===== config.mk =====
export PLATFORM = asap7
export DESIGN_NAME = mersenne_fold_reduce
export DESIGN_NICKNAME = d
export VERILOG_FILES = /design/src/rtl/mersenne_fold_reduce_pkg.sv /design/src/rtl/mersenne_fold_reduce_fold.sv /design/src/rtl/mersenne_fold_reduce.sv
export SDC_FILE = /design/constraint.sdc
export NUM_CORES = 1
export LEC_CHECK = 0
export ABC_AREA = 1
export BUFFER_PORTS_ARGS = -buffer_cell BUFx4_ASAP7_75t_R
export CAP_MARGIN = 30
export CORE_UTILIZATION = 50
export CORNER = BC
export DETAILED_ROUTE_END_ITERATION = 10
export GPL_TIMING_DRIVEN = 0
export PLACE_DENSITY_LB_ADDON = 0.08
export SETUP_SLACK_MARGIN = 50.0
export SLEW_MARGIN = 40
export SYNTH_ARGS = -nofsm -noshare
export SYNTH_HDL_FRONTEND = slang
export SYNTH_SLANG_ARGS = --single-unit

===== constraint.sdc =====
# times in ps, capacitances in fF
create_clock -name clk -period 330 [get_ports clk]
set_input_delay 49.5 -clock clk [delete_from_list [all_inputs] [get_ports clk]]
set_output_delay 49.5 -clock clk [all_outputs]
set_load 10 [all_outputs]

===== src/rtl/mersenne_fold_reduce_pkg.sv =====
// Shared constants and width helpers for the Mersenne fold reducer.
// The optional canonicalising stage is enabled by defining SEEK_CANON_EN.
package mersenne_fold_reduce_pkg;

   localparam int unsigned KDefault  = 13;
   localparam int unsigned Datawidth = 2 * KDefault;

   // Modulus M = 2^k - 1.
   function automatic longint unsigned modulus(input int unsigned k);
      return (64'd1 << k) - 64'd1;
   endfunction

   // Output width of one fold: the wider addend plus a carry bit.
   function automatic int unsigned fold_width(input int unsigned iw, input int unsigned k);
      return (((iw - k) > k) ? (iw - k) : k) + 1;
   endfunction

   function automatic int unsigned lane_lsb(input int unsigned lane, input int unsigned w);
      return lane * w;
   endfunction

endpackage


===== src/rtl/mersenne_fold_reduce_fold.sv =====
// One Mersenne fold: low K bits plus the remaining high bits, full width (no truncation).
module mfr_fold
   import mersenne_fold_reduce_pkg::*;
#(
   parameter int unsigned IW = Datawidth,
   parameter int unsigned K  = KDefault
) (
   input  logic [IW-1:0]                x,
   output logic [fold_width(IW, K)-1:0] y
);

   localparam int unsigned OW = fold_width(IW, K);

   assign y = OW'(x[K-1:0]) + OW'(x[IW-1:K]);

endmodule


===== src/rtl/mersenne_fold_reduce.sv =====
// Multi-lane x mod (2^K-1) pipeline with per-stage valid/ready; two fold stages, plus a
// third stage mapping M to 0 when SEEK_CANON_EN is defined.
module mersenne_fold_reduce
   import mersenne_fold_reduce_pkg::*;
#(
   parameter int unsigned DW    = Datawidth,
   parameter int unsigned K     = KDefault,
   parameter int unsigned LANES = 1
) (
   input  logic                 clk,
   input  logic                 rst_n,
   input  logic                 in_valid,
   output logic                 in_ready,
   input  logic [LANES*DW-1:0]  in_data,
   output logic                 out_valid,
   input  logic                 out_ready,
   output logic [LANES*K-1:0]   out_data
);

   localparam int unsigned W1     = fold_width(DW, K);
   localparam int unsigned W2     = fold_width(W1, K);
   localparam logic [K-1:0] Mod   = K'(modulus(K));

   logic                 v1_q, v2_q;
   logic                 acc1, acc2;
   logic [LANES*W1-1:0]  s1_data_d, s1_data_q;
   logic [LANES*K-1:0]   s2_data_d, s2_data_q;

   for (genvar i = 0; i < LANES; i++) begin : g_lane
      logic [W2-1:0]   f2;
      logic [W2-K-1:0] f2_hi_unused;

      mfr_fold #(.IW(DW), .K(K)) u_fold1 (
         .x (in_data[lane_lsb(i, DW) +: DW]),
         .y (s1_data_d[lane_lsb(i, W1) +: W1])
      );

      mfr_fold #(.IW(W1), .K(K)) u_fold2 (
         .x (s1_data_q[lane_lsb(i, W1) +: W1]),
         .y (f2)
      );

      // Second fold never exceeds M, so its upper bits are always zero.
      assign s2_data_d[lane_lsb(i, K) +: K] = f2[K-1:0];
      assign f2_hi_unused                   = f2[W2-1:K];
   end

   assign acc1     = !v1_q || acc2;
   assign in_ready = acc1;

   always_ff @(posedge clk or negedge rst_n) begin
      if (!rst_n) begin
         v1_q      <= 1'b0;
         v2_q      <= 1'b0;
         s1_data_q <= '0;
         s2_data_q <= '0;
      end else begin
         if (acc1) begin
            v1_q <= in_valid;
            if (in_valid) s1_data_q <= s1_data_d;
         end
         if (acc2) begin
            v2_q <= v1_q;
            if (v1_q) s2_data_q <= s2_data_d;
         end
      end
   end

`ifdef SEEK_CANON_EN
   logic                v3_q;
   logic                acc3;
   logic [LANES*K-1:0]  s3_data_d, s3_data_q;

   for (genvar i = 0; i < LANES; i++) begin : g_canon
      assign s3_data_d[lane_lsb(i, K) +: K] =
         (s2_data_q[lane_lsb(i, K) +: K] == Mod) ? '0 : s2_data_q[lane_lsb(i, K) +: K];
   end

   assign acc3      = !v3_q || out_ready;
   assign acc2      = !v2_q || acc3;
   assign out_valid = v3_q;
   assign out_data  = s3_data_q;

   always_ff @(posedge clk or negedge rst_n) begin
      if (!rst_n) begin
         v3_q      <= 1'b0;
         s3_data_q <= '0;
      end else if (acc3) begin
         v3_q <= v2_q;
         if (v2_q) s3_data_q <= s3_data_d;
      end
   end
`else
   logic [K-1:0] mod_unused;

   assign mod_unused = Mod;
   assign acc2       = !v2_q || out_ready;
   assign out_valid  = v2_q;
   assign out_data   = s2_data_q;
`endif

endmodule


==> impl_metrics.csv, run 1 <==
group,metric,value,unit
outcome,status,"finished, final reports clean",
logic_synthesis,synth_comb_area_leader,"simple AND/OR/NAND/NOR gates",
power_and_ir_drop,powerDensity,12300,nW/um^2
sta,worstMarginPinSlew,58.4,ps
finish,diodes,0,
clock_network,cts_buffers,5,
sta,fin_tns_setup,0,ps
sta,hold_viol_final,0,
clock_network,cts_tree,"built",
global_route,grt_pass1_vias,2503,
die,die_h,10.5,um
clock_network,ctsLongestPathBuffers,2,
worst_setup_path,crit_path_end_kind,"primary output",
worst_setup_path,crit_arrival,168,ps
power_and_ir_drop,p_leak,23.0,nW
worst_setup_path,path_cells,"NOR2x1, AND2x2, INVx1, BUFx4",
logic_synthesis,synth_xor_area_share,10.7,%
die,num_io_pins,45,
logic_synthesis,async_flop_share,100,%
worst_setup_path,slowest_stage,"DFFASRHQNx1",
worst_setup_path,path_max_fanout,3,
logic_synthesis,yosysWarnings,1,
finish,drive_above_1_share,27.7,%
logic_synthesis,synth_cell_types,29,
clock_network,cts_setup_buffers,0,
detailed_routing,viasPerCell,5.60,
min_path,hold_class,"in -> async",
sta,fin_hold_ws,21.2,ps
finish,area_growth,22.2,%
die,rows,31,
clock_network,clockRootBuffer,"BUFx2",
die,core,71.0,um^2
sta,finalWorstSetupSlack,113,ps
power_and_ir_drop,peakVddDrop,2.79,mV
detailed_routing,drt_iter0_drc,15,
worst_setup_path,crit_path_start_kind,"register",
worst_setup_path,rrSetupSlack,135,ps
worst_setup_path,critPathMaxStageDelay,52,ps
worst_setup_path,critPathLaunch,"out_valid$_DFFE_PN0P_",
detailed_routing,wl_m4,38,um
detailed_routing,m2_length,202,um
logic_synthesis,netlist_instances,292,
clock_network,clock_latency,35,ps
worst_setup_path,r2r_end,"s1_data_q[13]$_DFFE_PN0P_",
sta,fin_crit_sh,65.8,%
detailed_routing,first_pass_iters,3,
clock_network,cts_sinks,29,
logic_synthesis,synth_compound_area_share,23.3,%
clock_network,htree_levels,2,
worst_setup_path,crit_required,281,ps
worst_setup_path,crit_type,"reg -> out",
detailed_routing,drc,0,
detailed_routing,m3_length,309,um
finish,nNetsFinal,402,
clock_network,postCtsHoldBufs,0,
die,design.die.area,111,um^2
detailed_routing,wl_per_cell,1.32,um
worst_setup_path,critPathCapture,"in_ready",
sta,max_freq,4600,MHz
sta,min_period,217,ps
place,dpl.hpwl,512,um
clock_network,clkTransAtPathRegs,20,ps
place,gp_congestion,0.519,
sta,fin_skew,2.76,ps
worst_setup_path,ff2ff_path_depth,6,
die,start_util,51.5,%
detailed_routing,vias,2432,
sta,rsz0062_at_grt,"no",
finish,n_fill_cell,435,
logic_synthesis,synthSimpleGateAreaFrac,28.3,%
worst_setup_path,r2r-start,"out_valid$_DFFE_PN0P_",
global_route,overflow,0,
logic_synthesis,ys_seq_elements,29,
logic_synthesis,ys.flop_type,"DFFASRHQNx1",
clock_network,ctsResizeCount,0,
global_route,grt_max_degree,30,
place,pre_cts_slack,91.3,ps
sta,finalSetupViolCount,0,
die,die_w,10.5,um
logic_synthesis,avgSynthCellArea,0.125,um^2
logic_synthesis,synth-seq-area-share,30.1,%
flow_run,drv_cap,0,
logic_synthesis,synth_area,36.5,um^2
logic_synthesis,synthAdderAreaFrac,0.559,%
detailed_routing,ant_nets,0,
global_route,grt_usage,6.97,%
place,io_buffer_count,44,
sta,maxSlewViolCount,0,
sta,relSlewSlack,81.7,%
detailed_routing,routed_wl,572,um
global_route,grt_pass1_wl,1.03,mm
## placed cells by master, fill, tap and decap left out, types with 14 or more instances in the layout
master / netlist / routed
BUFx4: 0 / 44
INVx1: 48 / 48
NOR2x1: 35 / 35
DFFASRHQNx1: 29 / 29
OAI21x1: 18 / 18
XOR2x2: 14 / 14
NAND2x1: 43 / 43
TIEHIx1: 1 / 29
AOI21x1: 23 / 23
AO21x1: 19 / 19
## worst min path at each step
stage / cells past startpoint / endpoint
after floorplan: 0 / out_data[0]$_DFFE_PN0P_
after global placement: 1 / out_data[6]$_DFFE_PN0P_
after detailed placement: 1 / out_data[6]$_DFFE_PN0P_
after CTS: 1 / out_data[9]$_DFFE_PN0P_
after global routing: 1 / out_data[11]$_DFFE_PN0P_
final: 1 / out_data[11]$_DFFE_PN0P_
## report_power, final
part / total [mW] / internal (mW) / leakage [nW] / switching, mW
Combinational: 0.296 / 0.119 / 19.3 / 0.176
Clock: 0.0731 / 0.0318 / 0.348 / 0.0413
Sequential: 0.181 / 0.156 / 3.37 / 0.0254
## sequential cells by signal, indices dropped and copies added, names as in the netlist
name       cells
v1_q           1
out_valid      1
out_data      13
s1_data_q     14
## per-layer routing
| metal | share of wire (%) | vias to the layer above | track usage [%] |
|---|---|---|---|
| M2 | 35 | 1295 | 13.7 |
| M5 | 3.8 | 0 | 2.39 |
| M6 | 0 | 0 | 0 |
| M3 | 54 | 73 | 15.3 |
| M1 | - | 1042 | - |
| M4 | 6.6 | 22 | 2.30 |
| M7 | 0 | - | 0 |
## cells in the mapped netlist (3+ instances only)
| cell | count | area share, % |
|---|---|---|
| NOR2x1 | 35 | 8.4 |
| INVx2 | 4 | 0.64 |
| AND3x1 | 3 | 0.72 |
| NOR3x1 | 7 | 3.1 |
| AO21x1 | 19 | 4.5 |
| XNOR2x2 | 6 | 2.6 |
| NAND3x1 | 4 | 1.8 |
| DFFASRHQNx1 | 29 | 30 |
| XOR2x2 | 14 | 6.1 |
| OA21x2 | 9 | 2.5 |
| AOI21x1 | 23 | 7.3 |
| NAND2x1 | 43 | 10 |
| INVx1 | 48 | 5.7 |
| AND2x2 | 5 | 1.2 |
| OAI22x1 | 3 | 1.2 |
| OAI21x1 | 18 | 5.7 |
| NOR2x2 | 5 | 2.0 |
## final cells by class
class	count	area [um^2]	share of cell area, %
Buffer	2	0.190	0.425
Clock buffer	8	0.583	1.31
Inverter	52	2.33	5.23
Multi-Input combinational cell	208	23.0	51.5
Sequential cell	29	11.0	24.6
Tap cell	62	1.81	4.05
Tie cell	29	1.27	2.84
Timing Repair Buffer	44	4.49	10.1
## worst max-delay path, delay by kind of cell, from the launching register on
kind	cells	cell delay (ps)
buf+inv	2	31
simple gates	2	47
flops	1	52
## logic make-up after synthesis
| logic type | Yosys count |
|---|---|
| flops | 29 |
| compound gates | 78 |
| buf+inv | 54 |
| simple gates | 105 |
| fa+ha+maj | 1 |
| xor+xnor | 24 |
| other cells | 1 |
## metrics by stage
stage	utilization (%)	std cells	area, um^2	power [mW]
after global placement	62.1	426	44.1	0.478
after floorplan	-	320	37.8	0.413
after detailed placement	62.1	426	44.1	0.482
after CTS	62.9	434	44.6	0.553
after global routing	62.9	434	44.6	0.569
final	62.9	434	44.6	0.550
Note: power is estimated with default switching activity, not from simulation.
==> run 2: changes to the inputs <==
--- a/config.mk
+++ b/config.mk
@@ -5,7 +5,7 @@
 export SDC_FILE = /design/constraint.sdc
 export NUM_CORES = 1
 export LEC_CHECK = 0
-export ABC_AREA = 1
+export ABC_AREA = 0
 export BUFFER_PORTS_ARGS = -buffer_cell BUFx4_ASAP7_75t_R
 export CAP_MARGIN = 30
 export CORE_UTILIZATION = 50
==> constraint.sdc (replaced) <==
# times in ps, capacitances in fF
create_clock -name clk -period 215 [get_ports clk]
set_input_delay 32.25 -clock clk [delete_from_list [all_inputs] [get_ports clk]]
set_output_delay 32.25 -clock clk [all_outputs]
set_load 10 [all_outputs]
==> run 2 against run 1 <==
  * The run now ends with negative setup slack unresolved
  * Global-route usage shrank 0.32 points
  * Non-clock buffer count is 31 higher
  * Area after synthesis down 12%
  * Synthesized cell count is 21% lower
  * Die area shrank 9.9%
  * Sequential share of layout area about the same
  * Sequential power grew 62%
  * Worst setup slack worse by 120 ps
  * Register-to-register slack worse by 150 ps
  * Routed wire length is 7.3% lower
  * Critical path depth increased by 2
==> impl_metrics.csv, run 2 <==
group,metric,value,unit
min_path,hold_class,"in -> async",
finish,final_cell_mix,"40 x BUFx4, 29 x DFFASRHQNx1, 29 x TIEHIx1",
worst_setup_path,r2r_end,"out_data[10]$_DFFE_PN0P_",
die,die_w,10.0,um
worst_setup_path,path_cells,"OR5x1, OR3x2, OR3x2, OR3x4, XOR2x2, AO21x1",
global_route,overflow,0,
outcome,status,"finished, violations left",
worst_setup_path,r2r-start,"s1_data_q[3]$_DFFE_PN0P_",
outcome,violations,"negative setup slack",
clock_network,postCtsHoldBufs,0,
sta,maxSlewViolCount,0,
die,die_h,10.0,um
worst_setup_path,crit_required,237,ps
logic_synthesis,synth.most_common_cell,"DFFASRHQNx1",
power_and_ir_drop,p_leak,28.4,nW
clock_network,cts_sinks,29,
place,io_buffer_count,44,
detailed_routing,wl_m4,38,um
sta,fin_crit_sh,105,%
worst_setup_path,path_max_fanout,4,
finish,fin_area,44.7,um^2
flow_run,drv_cap,0,
finish,area_growth,39.3,%
global_route,grt_pass1_vias,2198,
clock_network,ctsLongestPathBuffers,2,
logic_synthesis,synth_cell_types,32,
logic_synthesis,async_flop_share,100,%
worst_setup_path,ff2ff_path_depth,6,
global_route,grt_max_degree,30,
finish,largest-register,"s1_data_q",
power_and_ir_drop,powerDensity,21300,nW/um^2
detailed_routing,drc,0,
worst_setup_path,crit_path_end_kind,"register",
logic_synthesis,avgSynthCellArea,0.140,um^2
worst_setup_path,crit_type,"reg -> reg",
sta,worstMarginPinSlew,52.9,ps
sta,hold_viol_final,0,
detailed_routing,viasPerCell,5.76,
detailed_routing,ant_nets,0,
die,start_util,51.7,%
clock_network,cts_tree,"built",
logic_synthesis,ys_seq_elements,29,
worst_setup_path,slowest_stage,"DFFASRHQNx1",
global_route,grt_pass1_wl,880,um
worst_setup_path,critPathLaunch,"s1_data_q[3]$_DFFE_PN0P_",
logic_synthesis,synth_area,32.1,um^2
finish,largest_reg_flops,14,
place,gp_congestion,0.533,
finish,diodes,0,
logic_synthesis,synth_common_cells,"29 x DFFASRHQNx1, 25 x XOR2x2, 20 x NOR2x1, 18 x INVx1, 17 x AND2x2",
finish,fin_util,71.9,%
clock_network,cts_buffers,5,
logic_synthesis,yosys.area.top_type_share,34.2,%
detailed_routing,first_pass_iters,2,
global_route,grt_usage,6.65,%
finish,final_common_cell,"BUFx4",
die,design.die.area,100,um^2
worst_setup_path,crit_path_start_kind,"register",
clock_network,clkTransAtPathRegs,21,ps
place,place_area,40.2,um^2
logic_synthesis,yosysTopAreaCell,"DFFASRHQNx1",
logic_synthesis,ys.flop_type,"DFFASRHQNx1",
detailed_routing,routed_wl,530,um
sta,fin_hold_ws,2.64,ps
worst_setup_path,crit_arrival,247,ps
die,rows,29,
worst_setup_path,rrSetupSlack,-10,ps
sta,fin_tns_setup,-20.0,ps
place,pre_cts_slack,-40.8,ps
die,core,62.2,um^2
logic_synthesis,netlist_instances,230,
detailed_routing,drt_iter0_drc,23,
sta,relSlewSlack,83.5,%
finish,nNetsFinal,367,
sta,finalWorstSetupSlack,-9.82,ps
logic_synthesis,yosysWarnings,1,
place,dpl.hpwl,413,um
detailed_routing,vias,2276,
logic_synthesis,synth.area.top_cells,"DFFASRHQNx1 34%, XOR2x2 12%, NOR2x1 5.4%, AND2x2 4.6%, MAJx2 4.5%",
clock_network,clockRootBuffer,"BUFx2",
detailed_routing,wl_per_cell,1.34,um
detailed_routing,m3_length,271,um
finish,drive_above_1_share,53.4,%
sta,rsz0062_at_grt,"yes",
sta,finalSetupViolCount,3,
worst_setup_path,crit_top_cell,"OR3x2",
power_and_ir_drop,peakVddDrop,5.08,mV
sta,min_period,225,ps
logic_synthesis,synth-seq-area-share,34.2,%
clock_network,htree_levels,2,
worst_setup_path,critPathMaxStageDelay,45,ps
detailed_routing,m2_length,195,um
die,num_io_pins,45,
sta,fin_skew,3.67,ps
clock_network,clock_latency,37,ps
sta,max_freq,4450,MHz
==> run 2: cell types whose count changed in the layout (fill, tap and decap cells not counted), moves of 6 or more <==
cell / previous run / this run
NAND2x1: 43 / 13
AND2x2: 5 / 15
OR2x2: 2 / 8
OAI21x1: 18 / 7
INVx1: 48 / 17
MAJx2: 0 / 11
BUFx3: 0 / 22
AND3x1: 3 / 11
XOR2x2: 14 / 25
BUFx6f: 0 / 10
NOR2x1: 35 / 15
AOI21x1: 23 / 1
==> run 2: what timing repair did <==
action	CTS	global route
pin swaps	19	18
setup buffers	18	8
gates cloned	0	1
resized for setup	11	19
endpoints found under the hold margin	0	0
endpoints found under the setup margin	24	28
==> run 2: worst max-delay path by stage <==
| stage | to | slack, ps | cells after the start |
|---|---|---|---|
| 4_1_cts | out_data[10]$_DFFE_PN0P_ | -9 | 6 |
| 2_1_floorplan | out_data[12]$_DFFE_PN0P_ | -31 | 6 |
| 3_3_place_gp | out_data[12]$_DFFE_PN0P_ | -40 | 6 |
| 3_5_place_dp | out_data[12]$_DFFE_PN0P_ | -41 | 6 |
| 6_report | out_data[10]$_DFFE_PN0P_ | -10 | 6 |
| 5_1_grt | out_data[12]$_DFFE_PN0P_ | -14 | 6 |
==> run 2: cell families after synthesis <==
| kind of cell | Yosys count | synth area share (%) |
|---|---|---|
| flip-flops | 29 | 34.2 |
| AND/OR/NAND/NOR | 87 | 24.8 |
| buffers and inverters | 24 | 3.81 |
| XOR/XNOR | 27 | 13.5 |
| adder cells (fa/ha/maj) | 12 | 5.13 |
| other | 1 | 0.136 |
| AO/OA/AOI/OAI | 50 | 18.4 |
==> run 2: critical path: cells and delay by family, from the launching register on <==
family / cells / cell delay (ps)
flip-flops: 1 / 45
AO/OA/AOI/OAI: 1 / 13
XOR/XNOR: 1 / 24
AND/OR/NAND/NOR: 4 / 127
==> run 2: layout make-up <==
class / instances / area [um^2]
Tie cell: 29 / 1.27
Fill cell: 334 / 17.4
Clock buffer: 8 / 0.948
Inverter: 18 / 0.816
Sequential cell: 29 / 11.0
Multi-Input combinational cell: 176 / 20.4
Tap cell: 58 / 1.69
Timing Repair Buffer: 71 / 7.73
Buffer: 6 / 0.904
==> run 2: report_power, final <==
group / total [mW] / switching [mW] / leakage (nW) / internal [mW]
Combinational: 0.484 / 0.242 / 24.2 / 0.242
Clock: 0.173 / 0.0688 / 0.750 / 0.104
Sequential: 0.294 / 0.0445 / 3.45 / 0.249
Total: 0.950 / 0.355 / 28.4 / 0.595
==> run 2: per-stage QoR <==
stage,std cells,power [mW]
6_report,395,0.950
5_1_grt,395,0.977
2_1_floorplan,258,0.642
3_5_place_dp,360,0.744
4_1_cts,386,0.937
3_3_place_gp,360,0.741
==> run 2: per-layer routing <==
| layer | share of wire [%] | global-route usage [%] |
|---|---|---|
| M6 | 0 | 0 |
| M4 | 7.2 | 2.69 |
| M3 | 51 | 14.6 |
| M2 | 37 | 12.6 |
| M7 | 0 | 0 |
| M5 | 4.7 | 2.34 |
